## src/rtl/branch_cond_unit_pkg.sv

```systemverilog
`default_nettype none
// ============================================================================
// Module   : branch_cond_unit_pkg
// Brief    : Condition codes, flag bit indices and FSM states for the branch unit.
// Revision : 1.0
// ============================================================================
package branch_cond_unit_pkg;

    localparam logic [2:0] COND_NE     = 3'b000;
    localparam logic [2:0] COND_EQ     = 3'b001;
    localparam logic [2:0] COND_GT     = 3'b010;
    localparam logic [2:0] COND_LT     = 3'b011;
    localparam logic [2:0] COND_GE     = 3'b100;
    localparam logic [2:0] COND_LE     = 3'b101;
    localparam logic [2:0] COND_OV     = 3'b110;
    localparam logic [2:0] COND_UNCOND = 3'b111;

    localparam int FLAG_N = 2;
    localparam int FLAG_V = 1;
    localparam int FLAG_Z = 0;

    typedef enum logic [1:0] {
        ST_IDLE       = 2'd0,
        ST_WAIT_FLAGS = 2'd1,
        ST_RESOLVE    = 2'd2,
        ST_FLUSH      = 2'd3
    } state_t;

endpackage
`default_nettype wire

```

## src/rtl/branch_cond_unit_cond_eval.sv

```systemverilog
`default_nettype none
// ============================================================================
// Module   : branch_cond_eval
// Brief    : Combinational condition-code evaluation against {N,V,Z} flags.
// Revision : 1.0
// ============================================================================
module branch_cond_eval
    import branch_cond_unit_pkg::*;
(
    input  logic [2:0] cond,
    input  logic [2:0] flags,
    output logic       taken
);

    logic w_n;
    logic w_v;
    logic w_z;

    assign w_n = flags[FLAG_N];
    assign w_v = flags[FLAG_V];
    assign w_z = flags[FLAG_Z];

    always_comb begin
        taken = 1'b0;
        case (cond)
            COND_NE:     taken = !w_z;
            COND_EQ:     taken = w_z;
            COND_GT:     taken = !w_z && !w_n;
            COND_LT:     taken = w_n;
            COND_GE:     taken = w_z || (!w_z && !w_n);
            COND_LE:     taken = w_n || w_z;
            COND_OV:     taken = w_v;
            COND_UNCOND: taken = 1'b1;
            default:     taken = 1'b0;
        endcase
    end

endmodule
`default_nettype wire

```

## src/rtl/branch_cond_unit.sv

```systemverilog
`default_nettype none
// ============================================================================
// Module   : branch_cond_unit
// Brief    : Resolves conditional branches from N/V/Z flags, issues redirect
//            and flush. Optional taken/not-taken counters: BRANCH_STATS_EN.
// Revision : 1.0
// ============================================================================
module branch_cond_unit
    import branch_cond_unit_pkg::*;
#(
    parameter int PC_W         = 16,
    parameter int IMM_W        = 9,
    parameter int FLUSH_CYCLES = 2
)(
    input  logic             clk,
    input  logic             rst,
    input  logic             br_valid,
    input  logic [2:0]       br_cond,
    input  logic [PC_W-1:0]  br_pc,
    input  logic [IMM_W-1:0] br_imm,
    input  logic [2:0]       flag_in,
    input  logic [2:0]       flag_wr,
    input  logic [2:0]       flag_wdata,
    input  logic             flag_wr_pending,
    output logic             stall,
    output logic             redirect_valid,
    output logic [PC_W-1:0]  redirect_pc,
    output logic             taken,
    output logic             flush
`ifdef BRANCH_STATS_EN
    ,
    output logic [15:0]      stat_taken,
    output logic [15:0]      stat_not_taken
`endif
);

    localparam int             c_cnt_w      = 4;
    localparam logic [c_cnt_w-1:0] c_flush_init = c_cnt_w'(FLUSH_CYCLES);

    state_t             r_state;
    logic [2:0]         r_cond;
    logic [PC_W-1:0]    r_pc;
    logic [IMM_W-1:0]   r_imm;
    logic [c_cnt_w-1:0] r_cnt;
    logic               r_redirect_valid;
    logic [PC_W-1:0]    r_redirect_pc;
    logic               r_taken;
    logic               r_flush;

    logic               w_in_wait;
    logic [2:0]         w_eff;
    logic [2:0]         w_sel_cond;
    logic [PC_W-1:0]    w_sel_pc;
    logic [IMM_W-1:0]   w_sel_imm;
    logic [PC_W-1:0]    w_off;
    logic [PC_W-1:0]    w_target;
    logic               w_cond_taken;

    // Same-cycle flag writes bypass the flag register.
    assign w_eff      = (flag_wr & flag_wdata) | (~flag_wr & flag_in);
    assign w_in_wait  = (r_state == ST_WAIT_FLAGS);
    assign w_sel_cond = w_in_wait ? r_cond : br_cond;
    assign w_sel_pc   = w_in_wait ? r_pc   : br_pc;
    assign w_sel_imm  = w_in_wait ? r_imm  : br_imm;
    assign w_off      = {{(PC_W-IMM_W-1){w_sel_imm[IMM_W-1]}}, w_sel_imm, 1'b0};
    assign w_target   = w_sel_pc + PC_W'(2) + w_off;

    branch_cond_eval u_eval (
        .cond  (w_sel_cond),
        .flags (w_eff),
        .taken (w_cond_taken)
    );

    // The cycle that consumes a waiting branch drops stall so upstream does not replay it.
    always_comb begin
        stall = 1'b0;
        case (r_state)
            ST_IDLE:       stall = br_valid && flag_wr_pending;
            ST_WAIT_FLAGS: stall = flag_wr_pending;
            ST_RESOLVE:    stall = br_valid;
            ST_FLUSH:      stall = 1'b1;
            default:       stall = 1'b0;
        endcase
    end

    always_ff @(posedge clk or posedge rst) begin
        if (rst) begin
            r_state          <= ST_IDLE;
            r_cond           <= '0;
            r_pc             <= '0;
            r_imm            <= '0;
            r_cnt            <= '0;
            r_redirect_valid <= 1'b0;
            r_redirect_pc    <= '0;
            r_taken          <= 1'b0;
            r_flush          <= 1'b0;
        end else begin
            r_redirect_valid <= 1'b0;
            r_taken          <= 1'b0;
            case (r_state)
                ST_IDLE: begin
                    if (br_valid && flag_wr_pending) begin
                        r_cond  <= br_cond;
                        r_pc    <= br_pc;
                        r_imm   <= br_imm;
                        r_state <= ST_WAIT_FLAGS;
                    end else if (br_valid) begin
                        r_taken          <= w_cond_taken;
                        r_redirect_valid <= w_cond_taken;
                        if (w_cond_taken) r_redirect_pc <= w_target;
                        r_state          <= ST_RESOLVE;
                    end
                end
                ST_WAIT_FLAGS: begin
                    if (!flag_wr_pending) begin
                        r_taken          <= w_cond_taken;
                        r_redirect_valid <= w_cond_taken;
                        if (w_cond_taken) r_redirect_pc <= w_target;
                        r_state          <= ST_RESOLVE;
                    end
                end
                ST_RESOLVE: begin
                    if (r_taken) begin
                        r_flush <= 1'b1;
                        r_cnt   <= c_flush_init;
                        r_state <= ST_FLUSH;
                    end else begin
                        r_state <= ST_IDLE;
                    end
                end
                ST_FLUSH: begin
                    if (r_cnt <= c_cnt_w'(1)) begin
                        r_flush <= 1'b0;
                        r_cnt   <= '0;
                        r_state <= ST_IDLE;
                    end else begin
                        r_cnt <= r_cnt - c_cnt_w'(1);
                    end
                end
                default: r_state <= ST_IDLE;
            endcase
        end
    end

    assign redirect_valid = r_redirect_valid;
    assign redirect_pc    = r_redirect_pc;
    assign taken          = r_taken;
    assign flush          = r_flush;

`ifdef BRANCH_STATS_EN
    logic [15:0] r_stat_taken;
    logic [15:0] r_stat_not_taken;

    always_ff @(posedge clk or posedge rst) begin
        if (rst) begin
            r_stat_taken     <= '0;
            r_stat_not_taken <= '0;
        end else if (r_state == ST_RESOLVE) begin
            if (r_taken && (r_stat_taken != 16'hFFFF))
                r_stat_taken <= r_stat_taken + 16'd1;
            else if (!r_taken && (r_stat_not_taken != 16'hFFFF))
                r_stat_not_taken <= r_stat_not_taken + 16'd1;
        end
    end

    assign stat_taken     = r_stat_taken;
    assign stat_not_taken = r_stat_not_taken;
`endif

endmodule
`default_nettype wire

```

## config.mk

```make
export PLATFORM = ihp-sg13g2
export DESIGN_NAME = branch_cond_unit
export DESIGN_NICKNAME = d
export VERILOG_FILES = /design/src/rtl/branch_cond_unit_pkg.sv /design/src/rtl/branch_cond_unit_cond_eval.sv /design/src/rtl/branch_cond_unit.sv
export SDC_FILE = /design/constraint.sdc
export NUM_CORES = 1
export LEC_CHECK = 0
export BUFFER_PORTS_ARGS = -buffer_cell sg13g2_buf_2
export CAP_MARGIN = 0
export CELL_PAD_IN_SITES_DETAIL_PLACEMENT = 1
export CELL_PAD_IN_SITES_GLOBAL_PLACEMENT = 1
export CORE_AREA = 18 18 99 181
export CTS_CLUSTER_SIZE = 4
export DETAILED_ROUTE_END_ITERATION = 12
export DIE_AREA = 0 0 117 199
export GPL_TIMING_DRIVEN = 0
export PLACE_DENSITY = 0.94
export SKIP_LAST_GASP = 1
export SLEW_MARGIN = 20
export SYNTH_ARGS = -nofsm -noshare
export SYNTH_HDL_FRONTEND = slang
export SYNTH_SLANG_ARGS = --single-unit
```

## constraint.sdc

```tcl
create_clock -name clk -period 3.5 [get_ports clk]
set_clock_uncertainty 0.05 [all_clocks]
set_input_delay 0.35 -clock clk [delete_from_list [all_inputs] [get_ports clk]]
set_output_delay 0.35 -clock clk [all_outputs]
set_load 0.05 [all_outputs]
```

Yosys cells after proc, flatten, opt, wreduce, memory -nomap -nowiden
Cells that the tools add are included.
{"block": "totals", "word_cells": 73, "latch_bits": 0, "reg_bits": 52, "romBits": 0, "in_bits": 41, "ram_bits": 0, "mem_count": 0}
{"block": "classes", "eq_ne": 16, "mul": 0, "n_div": 0, "n_reduce_logical": 15, "addsub": 3, "muxes": 26, "shift": 0, "order_cmp": 1, "bitwise": 4}
{"op": "2-to-1 mux 16 bit", "count": 5}
{"op": "case mux 16 bit (2 select lines)", "count": 1}
{"op": "adder 16 bit", "count": 1}
{"op": "adder 16 x 2 -> 16 bit, second input constant", "count": 1}
{"op": "== test 3 bit, second input constant", "count": 4}
{"op": "2-to-1 mux 2 bit", "count": 5}
{"op": "inequality test 2 bit, second input constant", "count": 5}
{"op": "2-to-1 mux 9 bit", "count": 1}
{"op": "2-to-1 mux 4 bit", "count": 2}
{"op": "case mux 1 bit (8 select lines)", "count": 1}
{"op": "case mux 2 bit (4 select lines)", "count": 1}
{"op": "case mux 4 bit (2 select lines)", "count": 1}
{"op": "AND 3 bit", "count": 2}
{"op": "== test 3 x 2 -> 1 bit, second input constant", "count": 2}
{"op": "AND reduction 3 bit", "count": 2}
{"op": "2-to-1 mux 1 bit", "count": 5}
{"op": "== test 2 bit, second input constant", "count": 2}
{"op": "<= comparator 4 x 1 -> 1 bit, second input constant", "count": 1}
{"op": "case mux 1 bit (2 select lines)", "count": 2}
{"op": "case mux 1 bit (4 select lines)", "count": 1}
{"op": "AND reduction 2 bit", "count": 2}
{"op": "AND reduction 4 bit", "count": 1}
{"op": "nonzero test 2 bit", "count": 2}
{"op": "subtractor 4 x 1 -> 4 bit, second input constant", "count": 1}
{"op": "11 further kinds", "count": 14}

Longest topological paths before layout
Gate-level depths: netlist (run 1).
{"block": "logic_depth", "depth_word": 11, "mapped_depth": 14, "mapped_depth_nobuf": 10}

Modules after synthesis
From an unflattened synthesis (run 1), not the netlist that was laid out.
{"block": "hier_totals", "hier_cells": 345, "area_unflattened_um2": 5916.7}
{"mod": "branch_cond_unit", "n_inst": 1, "cells_each": 334, "area_per_inst_um2": 5818.8}
{"mod": "branch_cond_eval", "n_inst": 1, "cells_each": 11, "area_per_inst_um2": 97.9}

Least setup slack after synthesis (run 1)
Ideal clock, no wire load.
{"block": "synth_timing", "path_type": "in2reg", "from": "input port br_pc[1]", "to": "register r_redirect_pc[15], in the netlist redirect_pc[15]", "setup_time_ns": 0.126, "required_ns": 3.324, "cell_stages": 10, "path_slack_ns": 1.704, "arrival_time_ns": 1.620, "path_cell_list": "or2_2 -> o21ai_1 -> a221oi_1 -> o21ai_1 -> a21oi_2 -> nor4_2 -> nand2_2 -> a221oi_1 -> xnor2_1 -> o21ai_1"}
{"block": "synth_between", "elab_chain_len": 7}
{"item": "start: declaration", "line_no": "branch_cond_unit.sv:19", "text": "input logic [PC_W-1:0] br_pc,"}
{"item": "2-to-1 mux 16 bit *", "line_no": "branch_cond_unit.sv:63", "text": "assign w_sel_pc = w_in_wait ? r_pc : br_pc;"}
{"item": "adder 16 x 2 -> 16 bit *", "line_no": "branch_cond_unit.sv:66", "text": "assign w_target = w_sel_pc + PC_W'(2) + w_off;"}
{"item": "adder 16 bit *", "line_no": "branch_cond_unit.sv:66"}
{"item": "2-to-1 mux 16 bit *", "line_no": "branch_cond_unit.sv:110, branch_cond_unit.sv:118"}
{"item": "2-to-1 mux 16 bit", "line_no": "branch_cond_unit.sv:107", "text": "end else if (br_valid) begin"}
{"item": "2-to-1 mux 16 bit", "line_no": "branch_cond_unit.sv:102", "text": "if (br_valid && flag_wr_pending) begin"}
{"item": "case mux 16 bit (2 select lines) *", "line_no": "branch_cond_unit.sv:100", "text": "case (r_state)"}
{"item": "end signal: assignment", "line_no": "branch_cond_unit.sv:110", "text": "if (w_cond_taken) r_redirect_pc <= w_target;"}
{"item": "end signal: assignment", "line_no": "branch_cond_unit.sv:118", "text": "if (w_cond_taken) r_redirect_pc <= w_target;"}
{"item": "end: declaration", "line_no": "branch_cond_unit.sv:46", "text": "logic [PC_W-1:0] r_redirect_pc;"}
Every way passes the cells marked *; elsewhere a longest branch is shown, timed or not. The select of a mux whose other input is x is not followed.
A chain may end at the register's enable or synchronous reset.

Final worst setup path (run 1)
{"block": "layout_timing", "from": "register r_state[0]", "to": "register r_redirect_pc[15], in the netlist redirect_pc[15]"}
{"block": "layout_between", "elab_chain_len": 8}
{"item": "start: declaration", "line_no": "branch_cond_unit.sv:40", "text": "state_t r_state;"}
{"item": "start signal: assignment", "line_no": "branch_cond_unit.sv:88", "text": "r_state <= ST_IDLE;"}
{"item": "start signal: assignment", "line_no": "branch_cond_unit.sv:106", "text": "r_state <= ST_WAIT_FLAGS;"}
{"item": "start signal: assignment", "line_no": "branch_cond_unit.sv:111", "text": "r_state <= ST_RESOLVE;"}
{"item": "== test 2 x 1 -> 1 bit", "line_no": "branch_cond_unit.sv:61, branch_cond_unit.sv:100"}
{"item": "2-to-1 mux 16 bit or 2-to-1 mux 3 bit (tied branches)", "line_no": "branch_cond_unit.sv:63, branch_cond_unit.sv:62"}
{"item": "adder 16 x 2 -> 16 bit, or another cell as far along", "line_no": "branch_cond_unit.sv:66"}
{"item": "adder 16 bit or case mux 1 bit (8 select lines) (tied branches)", "line_no": "branch_cond_unit.sv:66, branch_cond_unit_cond_eval.sv:25"}
{"item": "2-to-1 mux 16 bit", "line_no": "branch_cond_unit.sv:110, branch_cond_unit.sv:118"}
{"item": "2-to-1 mux 16 bit", "line_no": "branch_cond_unit.sv:107"}
{"item": "2-to-1 mux 16 bit", "line_no": "branch_cond_unit.sv:102"}
{"item": "case mux 16 bit (2 select lines)", "line_no": "branch_cond_unit.sv:100"}
Several ways; a longest one is shown, not always the timed one. The select of a mux whose other input is x is not followed.

==> flow_summary.toml, run 1 <==
[global_routing]
grt_util_all_layers = 0.0888
grt_max_degree = 9
grt_remaining_overflow = 0
grt_pass1_vias = 3014
grt_pass1_wl_um = 22100
grt_antenna_before_repair = 0

[clock_network]
hold_buffers = 0
clock-sinks = 52
cts.path.max_buffers = 2
h-tree-depth = 3
cts_buffers = 9
clock_latency_ns = 0.18
path_clk_slew_ns = 0.03
cts_tree = "done"
clockRootBuffer = "buf_8"
cts_resized = 0
cts_setup_buffers = 0

[power]
leakage_uw = 0.350
peakVddDrop_uv = 6460
p_per_area_nw_per_um2 = 443
finalPower_uw = 3130

[layout]
nets = 506
num-fill-cells = 883
multi_input_area_sq_um = 3230
drive_gt1_frac = 0.210
register_area_sq_um = 2550
insertedDiodeCount = 0
utilization = 0.552
area_growth_pct = 15.4

[logic_synthesis]
yosys.area_share.simple = 0.156
synth_cell_type_count = 34
synth_top_area_frac = 0.416
syn_nets = 412
synth_compound_area_frac = 0.136
synth_mux_area_frac = 0.145
ys_seq_area_frac = 0.416
avgSynthCellArea_sq_um = 16.5
synth_common_cells = "52 x dfrbpq_1, 40 x mux2_1, 39 x o21ai_1"
syn_area_sq_um = 6130
synth.area.top_cells = "dfrbpq_1 42%, mux2_1 12%, o21ai_1 5.8%, xnor2_1 5.2%, nand2_1 4.5%"
synth_comb_area_leader = "simple AND/OR/NAND/NOR gates"
synth_seq_cells = 52
syn_inst = 371
yosysWarnings = 1
yosys.area.top_type = "dfrbpq_1"
yosys_most_used_dff = "dfrbpq_1"
synthXorXnorAreaFrac = 0.0901
synth_most_common_cell = "dfrbpq_1"

[placed_design]
portBuffers = 60
dpl.hpwl_um = 11900
place.gp.congestion = 0.555

[status]
status = "finished clean"

[drt]
dr.pass1.iters = 4
vias = 3074
drc = 0
via_per_inst = 6.58
wirelength_um = 14600
routedWlPerCell_um = 31.4
drtIter0Drc = 264
postRouteAntennaNets = 0

[floorplanning]
start_util = 0.478
die_height_um = 199
coreArea_sq_um = 12800
taps = 0
num_io_pins = 61
fp.dieArea_sq_um = 23300
die_x_um = 117
placementRows = 42

[setup_path]
criticalPathCategory = "reg2reg"
worstRegToRegCells = 16
cp-end-kind = "flop"
cp_data_required_time_ns = 3.50
crit_path_start_kind = "flop"
cp_max_fo = 8
worst_ep_arrival_time_ns = 2.63

[hold_path]
hold_depth = 2
hp-class = "reg2reg"

[run]
cap_violations = 0

[timing]
maxSlewViolCount = 0
drv_fanout = 0
finalCritPeriodShare = 0.751
tns_ns = 0
rsz0062_at_grt = "no"
min_period_ns = 2.63
setup_viol = 0
slew_headroom = 0.853
hold_viol = 0
worstMarginPinSlew_ns = 0.369
max_freq_mhz = 380
worst max-delay path, stage by stage, from the launching register on:
cell      delay (ns)
dfrbpq_1        0.20
nor2b_2         0.13
buf_8           0.09
buf_1           0.21
buf_8           0.14
buf_1           0.19
mux2_1          0.21
nand2_1         0.07
a21oi_1         0.11
a21oi_1         0.05
o21ai_1         0.09
a21o_1          0.09
buf_2           0.11
buf_1           0.27
buf_1           0.17
buf_1           0.22
o21ai_1         0.11
logic make-up after synthesis:
logic type | after synthesis
AO/OA/AOI/OAI | 84
XOR/XNOR | 38
multiplexers | 48
flip-flops | 52
buffers and inverters | 37
AND/OR/NAND/NOR | 112
through the flow:
stage	worst slack, ns	cells	cell area (sq um)	hold WS (ns)
2_1_floorplan	1.70	371	6130	0.196
3_3_place_gp	1.36	431	6670	0.212
3_5_place_dp	0.881	454	6840	0.214
4_1_cts	0.856	467	7070	0.227
5_1_grt	0.597	467	7070	0.249
6_report	0.871	467	7070	0.228
state kept, by name, indices dropped and copies added (netlist names):
register     cells
r_pc            16
redirect_pc     16
r_imm            9
r_cnt            4
r_cond           3
r_state          2
flush            1
taken            1
where the power goes:
part           switching, uW  internal, uW
Clock                    154           193
Combinational            818           642
Sequential               138          1190
Total                   1110          2020
cell usage in the layout, fill, tap and decap left out, types with 4 or more instances in the layout:
master / synthesis / final
nor3_1: 7 / 7
and2_1: 9 / 9
buf_2: 3 / 63
mux2_2: 8 / 8
a221oi_1: 4 / 4
xnor2_1: 22 / 22
buf_8: 6 / 15
nand2b_1: 7 / 7
a21oi_1: 27 / 27
inv_1: 16 / 20
buf_1: 11 / 34
o21ai_1: 39 / 39
a21oi_2: 4 / 4
mux2_1: 40 / 40
nor2_1: 20 / 20
a22oi_1: 5 / 5
nor2b_1: 4 / 4
nand2_1: 38 / 38
xor2_1: 16 / 16
nand3_1: 14 / 14
a21o_1: 5 / 5
dfrbpq_1: 52 / 52
path summary, 6_finish.rpt:
| check | endpoint | slack [ns] | startpoint |
|---|---|---|---|
| setup / recovery | redirect_pc[15] | 0.87 | r_state[0] |
| hold / removal | r_cnt[3] | 0.23 | r_cnt[3] |
| setup reg to reg | redirect_pc[15] | 0.87 | r_state[0] |
| hold reg to reg | r_cnt[3] | 0.23 | r_cnt[3] |
| max in group asynchronous | r_cnt[1] | 2.33 | rst |
| min in group asynchronous | r_pc[12] | 0.73 | rst |
layout make-up:
| type | instances | area share |
|---|---|---|
| Clock inverter | 4 | 0.00308 |
| Inverter | 16 | 0.0123 |
| Clock buffer | 9 | 0.0300 |
| Sequential cell | 52 | 0.360 |
| Multi-Input combinational cell | 282 | 0.457 |
| Buffer | 21 | 0.0372 |
| Timing Repair Buffer | 83 | 0.101 |
routing by layer:
metal	routed length, um	vias up	track usage
Metal1	-	1513	-
Metal2	8680	1437	0.276
Metal3	4940	124	0.0982
Metal4	1030	0	0.00722
Metal5	0	-	0
No activity file was read; power rests on OpenSTA's default activity.
==> run 2, diff against run 1 <==
--- a/config.mk
+++ b/config.mk
@@ -9,12 +9,12 @@
 export CAP_MARGIN = 0
 export CELL_PAD_IN_SITES_DETAIL_PLACEMENT = 1
 export CELL_PAD_IN_SITES_GLOBAL_PLACEMENT = 1
-export CORE_AREA = 18 18 99 181
+export CORE_AREA = 18 18 106 195
 export CTS_CLUSTER_SIZE = 4
 export DETAILED_ROUTE_END_ITERATION = 12
-export DIE_AREA = 0 0 117 199
+export DIE_AREA = 0 0 124 213
 export GPL_TIMING_DRIVEN = 0
-export PLACE_DENSITY = 0.94
+export PLACE_DENSITY = 0.85
 export SKIP_LAST_GASP = 1
 export SLEW_MARGIN = 20
 export SYNTH_ARGS = -nofsm -noshare
==> constraint.sdc (replaced) <==
create_clock -name clk -period 2.25 [get_ports clk]
set_clock_uncertainty 0.05 [all_clocks]
set_input_delay 0.225 -clock clk [delete_from_list [all_inputs] [get_ports clk]]
set_output_delay 0.225 -clock clk [all_outputs]
set_load 0.05 [all_outputs]
==> run 2 against run 1 <==
Sequential cell count unchanged; non-clock buffer count up 4; via count down 0.33%; utilization down 8.0 points; final area up 1.4%; combinational power up 59%; count of clock-buffer cells in the layout unchanged; register-to-register slack worse by 0.74 ns; die area up 13%; power up 57%; critical path type unchanged; critical endpoint unchanged; largest cell class unchanged; largest power group unchanged; highest routed layer unchanged.
==> flow_summary.toml, run 2 (synthesis gave the netlist of run 1 again) <==
[timing]
maxSlewViolCount = 0
max_freq_mhz = 471
min_period_ns = 2.12
rsz0062_at_grt = "no"
finalCritPeriodShare = 0.944
hold_viol = 0
drv_fanout = 0
setup_viol = 0
slew_headroom = 0.868
worstMarginPinSlew_ns = 0.331

[setup_path]
crit_path_start_kind = "flop"
cp.depth = 16
rrSetupSlack_ns = 0.13
cp_slowest_stage_delay_ns = 0.21
critical_path.cell_chain = "buf_8 -> buf_2 -> nand2b_2 -> buf_8 -> buf_2 -> buf_4 -> buf_2 -> buf_4 -> o21ai_1 -> o21ai_1 -> a21oi_1 -> nor4_2 -> nand2_2 -> a221oi_1 -> xnor2_1 -> o21ai_1"
r2r-end = "redirect_pc[15]"
cp_max_fo = 8
r2r_start = "r_state[0]"
critPathTopFamily = "buffers and inverters"
worst_ep_arrival_time_ns = 2.13
worstRegToRegCells = 16
cp_data_required_time_ns = 2.26
cp_num_buf_inv = 7
criticalPathCategory = "reg2reg"
cp-end-kind = "flop"
cp_slowest_cell = "nor4_2"

[floorplanning]
die_height_um = 213
num_io_pins = 61
placementRows = 46
start_util = 0.403
coreArea_sq_um = 15200
die_x_um = 124
fp.dieArea_sq_um = 26400
taps = 0

[power]
peakVddDrop_uv = 4630
leakage_uw = 0.495
finalPower_uw = 4930
p_per_area_nw_per_um2 = 688

[hold_path]
hold_start = "br_pc[10]"
hold_end = "r_pc[10]"
hold_depth = 3
hp-class = "in2reg"

[clock_network]
clock-sinks = 52
hold_buffers = 0
clock_latency_ns = 0.18
h-tree-depth = 3
cts.path.max_buffers = 2
clockRootBuffer = "buf_8"
path_clk_slew_ns = 0.03
cts_tree = "done"
cts_buffers = 9

[run]
cap_violations = 0

[layout]
final_cell_area_sq_um = 7170
insertedDiodeCount = 0
layoutNonFillerInstCount = 471
nets = 510
final_cell_mix = "68 x buf_2, 52 x dfrbpq_1, 39 x o21ai_1"
mostFrequentLayoutCell = "buf_2"
drive_gt1_frac = 0.238
utilization = 0.472
area_growth_pct = 17.1

[drt]
via_per_inst = 6.51
routedWlPerCell_um = 30.8
drtIter0Drc = 230
wirelength_um = 14500
vias = 3064
drc = 0
postRouteAntennaNets = 0
dr.pass1.iters = 4

[global_routing]
grt_pass1_vias = 2925
grt_max_degree = 9
grt_util_all_layers = 0.0758
grt_pass1_wl_um = 21500
grt_remaining_overflow = 0
grt_antenna_before_repair = 0

[placed_design]
portBuffers = 60
dp_cells = 455
dpl.hpwl_um = 12000
place.gp.congestion = 0.510
place_area_sq_um = 6840

[status]
status = "finished clean"
run 2: cell types whose count changed in the layout (fill, tap and decap cells not counted), sizes merged:
cell and change:
buf +4
run 2: worst max-delay path by stage:
stage	from	to	slack (ns)
3_3_place_gp	br_pc[1]	redirect_pc[15]	0.22
5_1_grt	r_state[0]	redirect_pc[10]	0.03
4_1_cts	r_state[0]	redirect_pc[10]	0.02
6_report	r_state[0]	redirect_pc[15]	0.13
3_5_place_dp	r_state[0]	redirect_pc[10]	-0.39
2_1_floorplan	r_state[0]	redirect_pc[10]	0.50
run 2: cell type report:
cell class | instances | area, sq um
plain buffers | 21 | 265
clock buffers | 9 | 212
clock inverters | 4 | 21.8
fillers | 1081 | 8020
inverters | 16 | 87.1
multi-input cells | 282 | 3230
flip-flops and latches | 52 | 2550
repair buffers | 87 | 807
run 2: timing repair:
item / in CTS / in global routing
resized for setup: 9 / 11
pin swaps: 0 / 3
endpoints found under the setup margin: 16 / 9
endpoints found under the hold margin: 0 / 0
setup buffers: 0 / 3
run 2: per-layer routing:
metal   vias up  track usage  routed length (um)
Metal3       87       0.0894                4880
Metal2     1456        0.233                9060
Metal1     1521            -                   -
Metal5        -            0                   0
Metal4        0            0                 582
run 2: worst min-delay path, stage by stage:
cell	delay [ns]
buf_2	0.06
nand2_1	0.03
o21ai_1	0.04
run 2: metrics by stage:
step                      setup WS, ns  TNS [ns]  hold WS (ns)
after detailed placement        -0.395     -4.07         0.217
after CTS                       0.0152         0         0.155
after floorplan                  0.496         0         0.196
final                            0.126         0         0.170
after global placement           0.223         0         0.212
after global routing            0.0262         0         0.172
run 2: power by group:
part / total [uW] / internal [uW] / switching [uW]
sequential: 2070 / 1850 / 218
clock: 539 / 300 / 238
combinational: 2320 / 1060 / 1260
==> run 3, diff against run 2 <==
--- a/config.mk
+++ b/config.mk
@@ -9,12 +9,13 @@
 export CAP_MARGIN = 0
 export CELL_PAD_IN_SITES_DETAIL_PLACEMENT = 1
 export CELL_PAD_IN_SITES_GLOBAL_PLACEMENT = 1
-export CORE_AREA = 18 18 106 195
+export CORE_AREA = 18 18 113 210
 export CTS_CLUSTER_SIZE = 4
 export DETAILED_ROUTE_END_ITERATION = 12
-export DIE_AREA = 0 0 124 213
+export DIE_AREA = 0 0 131 228
 export GPL_TIMING_DRIVEN = 0
-export PLACE_DENSITY = 0.85
+export HOLD_SLACK_MARGIN = 0.05
+export PLACE_DENSITY = 0.75
 export SKIP_LAST_GASP = 1
 export SLEW_MARGIN = 20
 export SYNTH_ARGS = -nofsm -noshare
==> constraint.sdc (replaced) <==
create_clock -name clk -period 2.25 [get_ports clk]
set_clock_uncertainty 0.05 [all_clocks]
set_input_delay 0.3375 -clock clk [delete_from_list [all_inputs] [get_ports clk]]
set_output_delay 0.3375 -clock clk [all_outputs]
set_load 0.05 [all_outputs]
==> run 3 against run 2 <==
Final area is essentially flat; wire length is 0.68% higher; utilization fell by 7.1 points; largest power group unchanged.
==> flow_summary.toml, run 3 (synthesis gave the netlist of run 1 again) <==
[status]
status = "finished clean"

[drt]
via_per_inst = 6.33
drc = 0
routedWlPerCell_um = 31.0
postRouteAntennaNets = 0
vias = 2980
wirelength_um = 14600
dr.pass1.iters = 4
drtIter0Drc = 189

[clock_network]
cts_tree = "done"
cts_buffers = 9
h-tree-depth = 3
clockRootBuffer = "buf_8"
path_clk_slew_ns = 0.03
clock_latency_ns = 0.18
cts.path.max_buffers = 2
hold_buffers = 0
clock-sinks = 52

[timing]
slew_headroom = 0.865
holdWs_ns = 0.224
tns_ns = 0
worstMarginPinSlew_ns = 0.340
finalCritPeriodShare = 0.926
maxSlewViolCount = 0
hold_viol = 0
drv_fanout = 0
max_freq_mhz = 480
setup_viol = 0
min_period_ns = 2.08

[setup_path]
cp_data_required_time_ns = 2.26
crit_top_cell = "buf_2"
cp_slowest_stage_delay_ns = 0.20
r2r-end = "redirect_pc[14]"
cp-end-kind = "flop"
criticalPathCategory = "reg2reg"
critical_path.cell_chain = "buf_8 -> buf_2 -> nand2b_2 -> buf_8 -> buf_2 -> buf_2 -> buf_2 -> buf_4 -> o21ai_1 -> o21ai_1 -> nor2b_1 -> nor4_2 -> a21oi_1 -> a22oi_1 -> xor2_1 -> o21ai_1"
crit_path_start_kind = "flop"
cp_max_fo = 8
r2r_start = "r_state[0]"
rrSetupSlack_ns = 0.17
cp_num_buf_inv = 7
cp_slowest_cell = "dfrbpq_1"
critPathTopFamily = "buffers and inverters"
worst_ep_arrival_time_ns = 2.09
worstRegToRegCells = 16

[power]
peakVddDrop_uv = 4570
p_per_area_nw_per_um2 = 685
leakage_uw = 0.663
finalPower_uw = 4920

[placed_design]
place_area_sq_um = 6840
dpl.hpwl_um = 12100
portBuffers = 60
place.gp.congestion = 0.513

[global_routing]
grt_pass1_vias = 3023
grt_antenna_before_repair = 0
grt_remaining_overflow = 0
grt_util_all_layers = 0.0684
grt_max_degree = 9
grt_pass1_wl_um = 21800

[floorplanning]
fp.dieArea_sq_um = 29900
start_util = 0.343
placementRows = 50
die_x_um = 131
taps = 0
coreArea_sq_um = 17900
die_height_um = 228
num_io_pins = 61

[layout]
insertedDiodeCount = 0
drive_gt1_frac = 0.242
final_cell_mix = "69 x buf_2, 52 x dfrbpq_1, 39 x o21ai_1"
mostFrequentLayoutCell = "buf_2"
num-fill-cells = 1288
final_cell_area_sq_um = 7180
area_growth_pct = 17.2
utilization = 0.402
nets = 510

[run]
cap_violations = 0

[hold_path]
hold_start = "r_cnt[3]"
hold_end = "r_cnt[3]"
hold_depth = 2
hp-class = "reg2reg"
run 3: layout make-up:
| class | instances | area [sq um] | area share |
|---|---|---|---|
| Clock inverter | 4 | 21.8 | 0.00303 |
| Inverter | 16 | 87.1 | 0.0121 |
| Multi-Input combinational cell | 282 | 3240 | 0.452 |
| Sequential cell | 52 | 2550 | 0.355 |
| Clock buffer | 9 | 212 | 0.0296 |
| Buffer | 21 | 267 | 0.0372 |
| Timing Repair Buffer | 87 | 800 | 0.112 |
run 3: report_power, final:
group	switching, uW	internal, uW
clock	241	300
combinational	1260	1060
sequential	207	1850
total	1710	3210
run 3: metrics by stage:
stage / cells / worst slack (ns)
2_1_floorplan: 371 / 0.466
4_1_cts: 468 / 0.0134
6_report: 471 / 0.167
5_1_grt: 471 / -0.00269
3_3_place_gp: 431 / 0.130
3_5_place_dp: 455 / -0.388
run 3: worst max path at each step:
stage	end	slack [ns]	cells past startpoint	from
6_report	redirect_pc[14]	0.17	16	r_state[0]
5_1_grt	redirect_pc[15]	-0.003	16	r_state[0]
4_1_cts	redirect_pc[14]	0.01	14	r_state[0]
3_5_place_dp	redirect_pc[10]	-0.39	17	r_state[0]
3_3_place_gp	redirect_pc[15]	0.13	11	br_pc[1]
2_1_floorplan	redirect_pc[15]	0.47	10	br_pc[1]
run 3: worst register-to-register path: stages, from the launching register on:
cell	delay [ns]
dfrbpq_1	0.20
buf_8	0.09
buf_2	0.12
nand2b_2	0.05
buf_8	0.09
buf_2	0.08
buf_2	0.13
buf_2	0.12
buf_4	0.13
o21ai_1	0.08
o21ai_1	0.10
nor2b_1	0.10
nor4_2	0.18
a21oi_1	0.12
a22oi_1	0.14
xor2_1	0.13
o21ai_1	0.06
run 3: timing repair:
action                                  in CTS  in global routing
gates resized for setup                     10                 12
setup buffers                                0                  3
endpoints found under the setup margin      16                  9
pin swaps                                    0                  4
run 3: per-layer routing:
layer,track usage,vias to the layer above,wire length [um]
Metal3,0.0792,73,5000
Metal5,0,-,19
Metal2,0.211,1386,8970
Metal1,-,1519,-
Metal4,0.00223,2,632
